**src/rtl/pe_traffic_node.sv**
```systemverilog
// Per-node mesh traffic generator: injects PKT_COUNT packets to every other node
// in raster order on the PE port and counts/checks packets ejected to this node.
module pe_traffic_node #(
    parameter int          DATA_WIDTH      = 64,
    parameter logic [15:0] CURRENT_ADDRESS = 16'h0000,
    parameter int          MESH_X          = 2,
    parameter int          MESH_Y          = 2,
    parameter int          PKT_COUNT       = 1,
    parameter int          GAP             = 0,
    parameter int          SINK_STALL      = 0
) (
    input  logic                  clk,
    input  logic                  reset,
    input  logic                  polarity,
    input  logic                  start,
    output logic                  pesi,
    output logic [DATA_WIDTH-1:0] pedi,
    input  logic                  peri,
    input  logic                  peso,
    input  logic [DATA_WIDTH-1:0] pedo,
    output logic                  pero,
    output logic                  done,
    output logic [15:0]           sent_count,
    output logic [15:0]           recv_count,
    output logic [15:0]           err_count
);

    localparam int          PW       = DATA_WIDTH - 32;
    localparam logic [7:0]  OWN_X    = CURRENT_ADDRESS[15:8];
    localparam logic [7:0]  OWN_Y    = CURRENT_ADDRESS[7:0];
    localparam logic [7:0]  X_LAST   = 8'(MESH_X - 1);
    localparam logic [7:0]  Y_LAST   = 8'(MESH_Y - 1);
    localparam logic [8:0]  X_LIM    = 9'(MESH_X);
    localparam logic [8:0]  Y_LIM    = 9'(MESH_Y);
    localparam logic [7:0]  PKT_LAST = 8'(PKT_COUNT - 1);
    localparam logic [7:0]  GAP_INIT = 8'(GAP - 1);
    localparam bit          HAS_DEST = (MESH_X * MESH_Y > 1) && (PKT_COUNT > 0);

    typedef enum logic [1:0] {S_IDLE, S_SEND, S_GAP, S_DONE} state_t;

    state_t      state;
    logic [7:0]  dst_x, dst_y;
    logic [7:0]  pkt_idx;
    logic [7:0]  gap_cnt;
    logic [15:0] seq;

    // Next raster destination after (x,y), skipping our own address.
    // Bit 16 flags that the walk ran off the end of the mesh.
    function automatic logic [16:0] next_dst(input logic [7:0] x, input logic [7:0] y);
        logic [7:0] nx, ny;
        logic       fin;
        nx  = x;
        ny  = y;
        fin = 1'b0;
        for (int k = 0; k < 2; k++) begin
            if (!fin && (k == 0 || {nx, ny} == CURRENT_ADDRESS)) begin
                if (nx == X_LAST) begin
                    nx = 8'h00;
                    if (ny == Y_LAST) fin = 1'b1;
                    else              ny = ny + 8'd1;
                end else begin
                    nx = nx + 8'd1;
                end
            end
        end
        return {fin, nx, ny};
    endfunction

    function automatic logic [DATA_WIDTH-1:0] build_flit(input logic [7:0]  x,
                                                         input logic [7:0]  y,
                                                         input logic [15:0] sq,
                                                         input logic        vc);
        logic [7:0]    adx, ady;
        logic [PW-1:0] pl;
        adx = (x > OWN_X) ? x - OWN_X : OWN_X - x;
        ady = (y > OWN_Y) ? y - OWN_Y : OWN_Y - y;
        pl  = '0;
        pl[31:0] = {x, y, sq};
        return {vc, x > OWN_X, y > OWN_Y, 5'b0, adx[3:0], ady[3:0], CURRENT_ADDRESS, pl};
    endfunction

    function automatic logic [15:0] sat_inc(input logic [15:0] v);
        return (v == 16'hFFFF) ? v : v + 16'd1;
    endfunction

    logic [16:0] first_d, nd;
    logic        pkt_wrap, last_pkt, start_ok;
    logic [7:0]  nxt_x, nxt_y;
    logic [15:0] seq_inc;

    assign first_d  = (CURRENT_ADDRESS == 16'h0000) ? next_dst(8'h00, 8'h00) : 17'h0;
    assign nd       = next_dst(dst_x, dst_y);
    assign pkt_wrap = (pkt_idx == PKT_LAST);
    assign last_pkt = pkt_wrap && nd[16];
    assign nxt_x    = pkt_wrap ? nd[15:8] : dst_x;
    assign nxt_y    = pkt_wrap ? nd[7:0]  : dst_y;
    assign seq_inc  = seq + 16'd1;
    assign start_ok = start && (state == S_IDLE || state == S_DONE);

    always_ff @(posedge clk or negedge reset) begin
        if (!reset) begin
            state      <= S_IDLE;
            pesi       <= 1'b0;
            pedi       <= '0;
            done       <= 1'b0;
            sent_count <= 16'h0;
            seq        <= 16'h0;
            dst_x      <= 8'h0;
            dst_y      <= 8'h0;
            pkt_idx    <= 8'h0;
            gap_cnt    <= 8'h0;
        end else begin
            case (state)
                S_IDLE, S_DONE: begin
                    if (start) begin
                        sent_count <= 16'h0;
                        seq        <= 16'h0;
                        pkt_idx    <= 8'h0;
                        if (HAS_DEST) begin
                            dst_x <= first_d[15:8];
                            dst_y <= first_d[7:0];
                            pedi  <= build_flit(first_d[15:8], first_d[7:0], 16'h0, polarity);
                            pesi  <= 1'b1;
                            done  <= 1'b0;
                            state <= S_SEND;
                        end else begin
                            done  <= 1'b1;
                            state <= S_DONE;
                        end
                    end
                end
                S_SEND: begin
                    if (peri) begin
                        sent_count <= sat_inc(sent_count);
                        seq        <= seq_inc;
                        pkt_idx    <= pkt_wrap ? 8'h0 : pkt_idx + 8'd1;
                        dst_x      <= nxt_x;
                        dst_y      <= nxt_y;
                        if (last_pkt) begin
                            pesi  <= 1'b0;
                            done  <= 1'b1;
                            state <= S_DONE;
                        end else if (GAP == 0) begin
                            pedi <= build_flit(nxt_x, nxt_y, seq_inc, polarity);
                        end else begin
                            pesi    <= 1'b0;
                            gap_cnt <= GAP_INIT;
                            state   <= S_GAP;
                        end
                    end
                end
                S_GAP: begin
                    // Destination and seq were already advanced at the handshake.
                    if (gap_cnt == 8'h0) begin
                        pesi  <= 1'b1;
                        pedi  <= build_flit(dst_x, dst_y, seq, polarity);
                        state <= S_SEND;
                    end else begin
                        gap_cnt <= gap_cnt - 8'd1;
                    end
                end
                default: state <= S_IDLE;
            endcase
        end
    end

    logic        rx, rx_bad;
    logic [15:0] rx_src, rx_dst;
    logic        rx_unused;

    assign rx        = peso & pero;
    assign rx_src    = pedo[DATA_WIDTH-17 -: 16];
    assign rx_dst    = pedo[31:16];
    assign rx_bad    = (rx_dst != CURRENT_ADDRESS)
                     || ({1'b0, rx_src[15:8]} >= X_LIM)
                     || ({1'b0, rx_src[7:0]} >= Y_LIM)
                     || (rx_src == CURRENT_ADDRESS);
    assign rx_unused = ^{pedo, first_d[16]};

    // A receive on the start cycle lands after the clear.
    always_ff @(posedge clk or negedge reset) begin
        if (!reset) begin
            recv_count <= 16'h0;
            err_count  <= 16'h0;
        end else if (start_ok) begin
            recv_count <= {15'h0, rx};
            err_count  <= {15'h0, rx & rx_bad};
        end else if (rx) begin
            recv_count <= sat_inc(recv_count);
            if (rx_bad) err_count <= sat_inc(err_count);
        end
    end

    always_ff @(posedge clk or negedge reset) begin
        if (!reset) pero <= 1'b0;
        else        pero <= (SINK_STALL != 0) ? ~pero : 1'b1;
    end

endmodule

```
**config.mk**
```make
export PLATFORM = asap7
export DESIGN_NAME = pe_traffic_node
export DESIGN_NICKNAME = d
export VERILOG_FILES = /design/src/rtl/pe_traffic_node.sv
export SDC_FILE = /design/constraint.sdc
export NUM_CORES = 1
export LEC_CHECK = 0
export BUFFER_PORTS_ARGS = -buffer_cell BUFx2_ASAP7_75t_R
export CORE_MARGIN = 3
export CORE_UTILIZATION = 50
export CORNER = TC
export CTS_CLUSTER_DIAMETER = 15
export DETAILED_ROUTE_END_ITERATION = 7
export HOLD_SLACK_MARGIN = 3.0
export PLACE_DENSITY = 0.75
export SLEW_MARGIN = 10
export SYNTH_ARGS = -nofsm -noshare
export SYNTH_HDL_FRONTEND = slang
export SYNTH_SLANG_ARGS = --single-unit
export TNS_END_PERCENT = 100
```
**constraint.sdc**
```tcl
# times in ps, capacitances in fF
create_clock -name clk -period 410 [get_ports clk]
set_input_delay 102.5 -clock clk [delete_from_list [all_inputs] [get_ports clk]]
set_output_delay 102.5 -clock clk [all_outputs]
set_load 0.5 [all_outputs]
```
==> impl_metrics.tcl, run 1 <==
set metrics [dict create \
    drc 0 \
    tns_ps 0 \
    max_freq_mhz 2520 \
    timing.final.ws_setup_ps 13.8 \
    total_power_mw 1.38 \
    initial_utilization_pct 51.4 \
    drt_iter0_markers 178 \
    fin_skew_ps 6.25 \
    dp_slack_ps 22.1 \
    post_cts_resized 0 \
    worst_slew_pin_slew_ps 172 \
    rr_worst_depth 7 \
    yosysUniqueCellTypes 33 \
    port_buffers 131 \
    ir_drop_mv 3.97 \
    power_leakage_nw 102 \
    htreeDepth 4 \
    synth_warnings 1 \
    wl_m4_um 411 \
    crit_arrival_ps 461 \
    ys_seq_elements 136 \
    drive_gt1_share_pct 30.2 \
    die_y_um 21.2 \
    status "finished, final reports clean" \
    synth_top_area_cell "DFFASRHQNx1" \
    endpoint_kind "flip-flop" \
    finalMaxSlewViolations 0 \
    crit_fanout 13 \
    cts_root_buf "BUFx4" \
    power_density_nw_per_um2 9940 \
    grtUsageTotal_pct 7.12 \
    grt_max_degree 50 \
    synth.most_common_cell "DFFASRHQNx1" \
    syn2layout_area_growth_pct 19.4 \
    max_cap_violations 0 \
    r2r_end "sent_count[11]" \
    timing.final.crit_share_pct 96.6 \
    num_rows 55 \
    ios 185 \
    synth_top_cell_area_share_pct 44.5 \
    r2r_slack_ps 14 \
    routedWlPerCell_um 2.20 \
    wl_m3_um 1270 \
    netlist_area_sq_um 116 \
    clock-sinks 136 \
    vias_per_cell 7.01 \
    clockBufferDepth 2 \
    async_reset_ff_share_pct 100 \
    hold_viol_final 0 \
    numCtsBuffers 17 \
    gp_congestion 0.546 \
    crit_type "flip-flop to flip-flop" \
    postCtsSetupBuffers 0 \
    die_w_um 21.2 \
    die_area_sq_um 450 \
    num-nets-final 1175 \
    holdBufCountCts 0 \
    placed_cell_area_sq_um 133 \
    min_period_ps 396 \
    grt_pass1_wl_um 4220 \
    clkTransAtPathRegs_ps 16 \
    hold_path_class "input pin to asynchronous set/reset pin" \
    avgSynthCellArea_sq_um 0.138 \
    relSlewSlack_pct 46.3 \
    r2r_start "sent_count[1]" \
    netlist_top_cells_count "136 x DFFASRHQNx1, 119 x INVx1, 68 x BUFx2" \
    dpl.hpwl_um 2030 \
    synthCells 839 \
    yosys-top-cells-area "DFFASRHQNx1 44%, INVx1 4.5%, BUFx2 4.3%" \
    dr.pass1.iters 4 \
    vias 8604 \
    wirelength_m2_um 938 \
    num_antenna_cells 0 \
    rsz0062_at_grt "no" \
    tritoncts "built" \
    design_area_sq_um 138 \
    grt_overflow 0 \
    cp-start-kind "flip-flop" \
    ant_nets 0 \
    required_ps 475 \
    fill_cells 1253 \
    setup_viol 0 \
    core_area_sq_um 225 \
    grt_pass1_vias 7885 \
    routed_wl_um 2710 \
    utilization_pct 61.4 \
    ys_seq_area_share_pct 44.5 \
    synth_flop_cell "DFFASRHQNx1" \
    clk_latency_ps 85 \
]
-- placed cells by master, fill, tap and decap left out, types with 32 or more instances in the layout --
cell type    netlist  routed
OAI21x1           38      38
DFFASRHQNx1      136     136
AO21x1            53      53
TIEHIx1            1     137
OR3x1             46      46
AND2x2            37      37
OA21x2            32      32
AND3x1            41      41
OR4x1             33      33
INVx1            119     119
BUFx2             68     131
-- critical path, stage by stage, from the launching register on --
cell         delay (ps)
DFFASRHQNx1          73
OR5x1                61
OR3x1                50
OR4x1                48
NAND2x1              52
OR4x1                42
XNOR2x2              29
AND2x2               19
-- routing by layer --
metal / global-route usage [%] / share of wire, % / vias to the layer above
M1: - / - / 3226
M2: 14.7 / 35 / 4730
M3: 13.7 / 47 / 550
M4: 4.72 / 15 / 96
M5: 1.74 / 3.1 / 2
M6: 0 / 0.11 / 0
M7: 0 / 0 / -
-- cells by family after synthesis --
| kind of cell | synth area share [%] |
|---|---|
| AOI/OAI and AO/OA | 20.4 |
| xor gates and xnor gates | 4.70 |
| buffers and inverters | 8.99 |
| DFF | 44.5 |
| other | 0.0755 |
| and+or+nand+nor | 21.4 |
-- power by group --
part | switching (mW) | leakage (nW) | total, mW | internal (mW)
Clock | 0.172 | 7.32 | 0.390 | 0.218
Sequential | 0.0604 | 20.9 | 0.450 | 0.389
Combinational | 0.282 | 74.2 | 0.536 | 0.254
-- how the worst max path moves through the flow --
stage / from / end / slack (ps) / depth (start not counted)
4_1_cts: sent_count[1] / sent_count[11] / 15 / 7
3_3_place_gp: sent_count[1] / sent_count[11] / 25 / 7
3_5_place_dp: sent_count[1] / sent_count[11] / 22 / 7
6_report: sent_count[1] / sent_count[11] / 14 / 7
5_1_grt: sent_count[1] / sent_count[11] / 2 / 7
2_1_floorplan: seq[1] / pedi[14] / 34 / 7
-- final cells by class --
| class | instances | area, sq um | share of cell area, % |
|---|---|---|---|
| clock inverters | 11 | 1.06 | 0.769 |
| tie cells | 158 | 6.91 | 4.99 |
| flip-flops and latches | 136 | 51.6 | 37.2 |
| repair buffers | 162 | 12.6 | 9.09 |
| well taps | 110 | 3.21 | 2.32 |
| multi-input cells | 511 | 53.8 | 38.9 |
| clock buffers | 21 | 4.05 | 2.93 |
| inverters | 119 | 5.21 | 3.76 |
-- stage by stage --
stage	hold slack (ps)	instances
after detailed placement	58.4	1196
after CTS	38.0	1228
after global placement	57.7	1196
after global routing	33.7	1228
after floorplan	55.2	995
final	35.8	1228
-- registers in the layout (all words and copies together) (netlist names) --
| name | cells |
|---|---|
| pedi | 35 |
| err_count | 16 |
| recv_count | 16 |
| sent_count | 16 |
| seq | 16 |
| dst_x | 8 |
| dst_y | 8 |
| gap_cnt | 8 |
| pkt_idx | 8 |
| state | 2 |
| done | 1 |
| pero | 1 |
| pesi | 1 |
Power figures use the tool's default switching activity.
==> run 2: changes to the inputs <==
- RECOVER_POWER: default -> 100
==> impl_metrics.tcl, run 2 (synthesis gave the netlist of run 1 again) <==
set metrics [dict create \
    initial_utilization_pct 51.4 \
    wl_m4_um 414 \
    power_density_nw_per_um2 9940 \
    final_common_cell "BUFx2" \
    hold_ws_ps 54.2 \
    wirelength_m2_um 930 \
    num_antenna_cells 0 \
    core_area_sq_um 225 \
    vias 8669 \
    clockBufferDepth 2 \
    ir_drop_mv 3.96 \
    multi_input_area_sq_um 53.8 \
    crit_fanout 21 \
    crit_type "flip-flop to flip-flop" \
    dr.pass1.iters 4 \
    ios 185 \
    crit_arrival_ps 463 \
    fill_cells 1257 \
    rsz0062_at_grt "no" \
    worst_slew_pin_slew_ps 226 \
    gp_congestion 0.546 \
    die_y_um 21.2 \
    clock-sinks 136 \
    min_period_ps 400 \
    max_freq_mhz 2500 \
    postCtsSetupBuffers 0 \
    max_cap_violations 0 \
    port_buffers 131 \
    seqCellArea_sq_um 51.6 \
    num_rows 55 \
    syn2layout_area_growth_pct 19.1 \
    routed_wl_um 2710 \
    grt_overflow 0 \
    drc 0 \
    status "finished, final reports clean" \
    htreeDepth 4 \
    grt_pass1_wl_um 4220 \
    final_cell_mix "146 x BUFx2, 137 x TIEHIx1, 136 x DFFASRHQNx1" \
    post_cts_resized 0 \
    ant_nets 0 \
    top_layer_used "M6" \
    cp-start-kind "flip-flop" \
    wl_m3_um 1270 \
    required_ps 473 \
    vias_per_cell 7.06 \
    design_area_sq_um 138 \
    clkTransAtPathRegs_ps 15 \
    hold_path_class "input pin to asynchronous set/reset pin" \
    power_leakage_nw 101 \
    largest-register "pedi" \
    fin_skew_ps 6.16 \
    die_w_um 21.2 \
    tns_ps 0 \
    hold_viol_final 0 \
    setup_viol 0 \
    holdBufCountCts 0 \
    placed_cell_area_sq_um 133 \
    grt_max_degree 50 \
    numCtsBuffers 17 \
    cts_root_buf "BUFx4" \
    drive_gt1_share_pct 30.2 \
    largest_reg_flops 35 \
    dp_slack_ps 22.1 \
    grt_pass1_vias 7885 \
    timing.final.crit_share_pct 97.6 \
    timing.final.ws_setup_ps 9.94 \
    dpl.hpwl_um 2030 \
    total_power_mw 1.37 \
    num-nets-final 1175 \
    grtUsageTotal_pct 7.12 \
    clk_latency_ps 85 \
    routedWlPerCell_um 2.21 \
    endpoint_kind "flip-flop" \
    die_area_sq_um 450 \
    relSlewSlack_pct 29.2 \
    drt_iter0_markers 200 \
    finalMaxSlewViolations 0 \
    tritoncts "built" \
]
==> run 2: cell types whose count changed in the layout (fill, tap and decap cells not counted) <==
| cell | change |
|---|---|
| BUFx2 | +15 |
| BUFx3 | -11 |
| BUFx6f | -3 |
| BUFx4 | -1 |
==> run 2: report_power, final <==
group          internal (mW)  switching (mW)  total, mW
combinational          0.250           0.282      0.531
clock                  0.218           0.173      0.391
sequential             0.390          0.0602      0.450
total                  0.857           0.515       1.37
==> run 2: per-layer routing <==
layer | up-vias | global-route usage, %
M1 | 3226 | -
M2 | 4776 | 14.7
M3 | 560 | 13.7
M4 | 105 | 4.72
M5 | 2 | 1.74
M6 | 0 | 0
M7 | - | 0
==> run 2: worst max-delay path, stage by stage (launching register included) <==
cell,delay [ps]
DFFASRHQNx1,80
INVx1,45
AND2x2,63
BUFx2,67
BUFx3,44
AO21x1,21
AO221x1,28
OA21x2,24
==> run 2: area by class of cell <==
cell class                 count  share of cell area [%]
tie                          158                    5.01
multi-input combinational    511                    39.0
sequential                   136                    37.4
clock inverter                11                   0.771
clock buffer                  21                    2.94
inverter                     119                    3.77
timing repair buffer         162                    8.82
tap                          110                    2.32
==> run 2: worst paths after layout <==
path | start | to | slack (ps) | cells past startpoint
max | state[0] | pedi[29] | 10 | 7
max in group asynchronous | reset | pedi[29] | 173 | 2
min in group clk | polarity | pedi[63] | 55 | 3
min | reset | pedi[2] | 54 | 1
min reg2reg | pedi[1] | pedi[1] | 57 | 1
max reg2reg | state[0] | pedi[29] | 10 | 7
==> run 2: through the flow <==
step,std cells,utilization (%)
finish,1228,61.2
global route,1228,61.2
CTS,1228,61.4
detailed placement,1196,59.2
global placement,1196,59.2
floorplan,995,-
==> run 3: changes to the inputs <==
- PLACE_DENSITY: 0.75 -> 0.85
==> impl_metrics.tcl, run 3 (synthesis gave the netlist of run 1 again) <==
set metrics [dict create \
    routed_wl_um 2680 \
    holdBufCountCts 0 \
    vias_per_cell 7.02 \
    die_w_um 21.2 \
    final_common_cell "BUFx2" \
    path_delay_family "buffers and inverters" \
    tns_ps 0 \
    post_cts_resized 0 \
    hold_ws_ps 55.2 \
    htreeDepth 4 \
    crit_arrival_ps 457 \
    endpoint_kind "flip-flop" \
    setup_viol 0 \
    timing.final.crit_share_pct 96.3 \
    multi_input_area_sq_um 53.8 \
    fill_cells 1145 \
    rsz0062_at_grt "no" \
    crit_type "flip-flop to flip-flop" \
    clock-sinks 136 \
    clockBufferDepth 2 \
    power_density_nw_per_um2 9840 \
    max_cap_violations 0 \
    ant_nets 0 \
    cp-start-kind "flip-flop" \
    die_y_um 21.2 \
    min_period_ps 395 \
    syn2layout_area_growth_pct 19.1 \
    ios 185 \
    max_freq_mhz 2530 \
    grt_pass1_wl_um 4160 \
    num-nets-final 1175 \
    hold_viol_final 0 \
    vias 8625 \
    die_area_sq_um 450 \
    fin_skew_ps 8.58 \
    drc 0 \
    largest_reg_flops 35 \
    cts_root_buf "BUFx4" \
    required_ps 472 \
    postCtsSetupBuffers 0 \
    initial_utilization_pct 51.4 \
    grt_max_degree 64 \
    drive_gt1_share_pct 30.2 \
    tritoncts "built" \
    clkTransAtPathRegs_ps 16 \
    final_cell_mix "143 x BUFx2, 137 x TIEHIx1, 136 x DFFASRHQNx1" \
    largest-register "pedi" \
    finalMaxSlewViolations 0 \
    crit_fanout 32 \
    core_area_sq_um 225 \
    dpl.hpwl_um 2050 \
    gp_congestion 0.546 \
    power_leakage_nw 101 \
    port_buffers 131 \
    hold_path_class "input pin to flip-flop" \
    seqCellArea_sq_um 51.6 \
    ir_drop_mv 4.42 \
    num_antenna_cells 0 \
    crit_chain "INVx1 > NAND2x1 > BUFx6f > OAI22x1 > AOI211x1 > BUFx3 > OA211x2 > AOI21x1" \
    utilization_pct 61.3 \
    critPathBufInv 3 \
    relSlewSlack_pct 3.67 \
    max_stage_delay_ps 79 \
    grt_overflow 0 \
    dr.pass1.iters 4 \
    worst_path_max_delay_cell "DFFASRHQNx1" \
    grt_pass1_vias 7899 \
    routedWlPerCell_um 2.18 \
    clk_latency_ps 87 \
    worst_slew_pin_slew_ps 308 \
    num_rows 55 \
    status "finished, final reports clean" \
    grtUsageTotal_pct 6.98 \
    drt_iter0_markers 295 \
    numCtsBuffers 17 \
]
## run 3: changes by cell type in the layout (fill, tap and decap cells not counted), moves of 2 or more
cell	delta
INVx3	+5
BUFx10	-2
BUFx2	-3
INVx6	-2
INVx4	-3
## run 3: metrics by stage
stage	area, sq um	std cells	setup WS, ps	total power [mW]
after CTS	138	1228	23.9	1.37
after global placement	133	1196	23.7	0.987
after global routing	138	1228	6.53	1.41
after detailed placement	133	1196	19.3	0.995
final	138	1228	15.1	1.36
after floorplan	123	995	33.5	0.853
## run 3: worst paths after layout
check | start | endpoint | slack [ps] | cells past startpoint
hold reg to reg | pedi[61] | pedi[61] | 58 | 1
hold / removal | peri | dst_x[5] | 55 | 2
setup reg to reg | state[0] | pedi[54] | 15 | 8
setup / recovery | state[0] | pedi[54] | 15 | 8
max in group asynchronous | reset | pedi[61] | 185 | 2
min in group asynchronous | reset | state[1] | 76 | 1
## run 3: cell type report
cell class	instances	share of cell area, %
tie	158	5.01
inverter	119	3.77
tap	110	2.32
multi-input combinational	511	39.0
clock buffer	19	2.71
clock inverter	13	0.982
timing repair buffer	162	8.88
sequential	136	37.3
## run 3: layer usage
metal | wire length (um) | global-route usage (%) | vias up
M7 | 0 | 0 | -
M6 | 0 | 0 | 0
M5 | 47 | 1.04 | 0
M4 | 488 | 5.08 | 72
M3 | 1270 | 13.6 | 645
M2 | 871 | 14.5 | 4682
M1 | - | - | 3226
## run 3: report_power, final
group	switching [mW]	total (mW)	internal, mW	leakage (nW)
Clock	0.173	0.377	0.204	6.92
Sequential	0.0640	0.454	0.390	20.9
Combinational	0.278	0.528	0.250	73.3
Total	0.515	1.36	0.843	101
## run 3: worst reg2reg max path: stages (launching register included)
cell and delay (ps):
DFFASRHQNx1 79, INVx1 45, NAND2x1 28, BUFx6f 35, OAI22x1 32, AOI211x1 21, BUFx3 46, OA211x2 73
AOI21x1 13
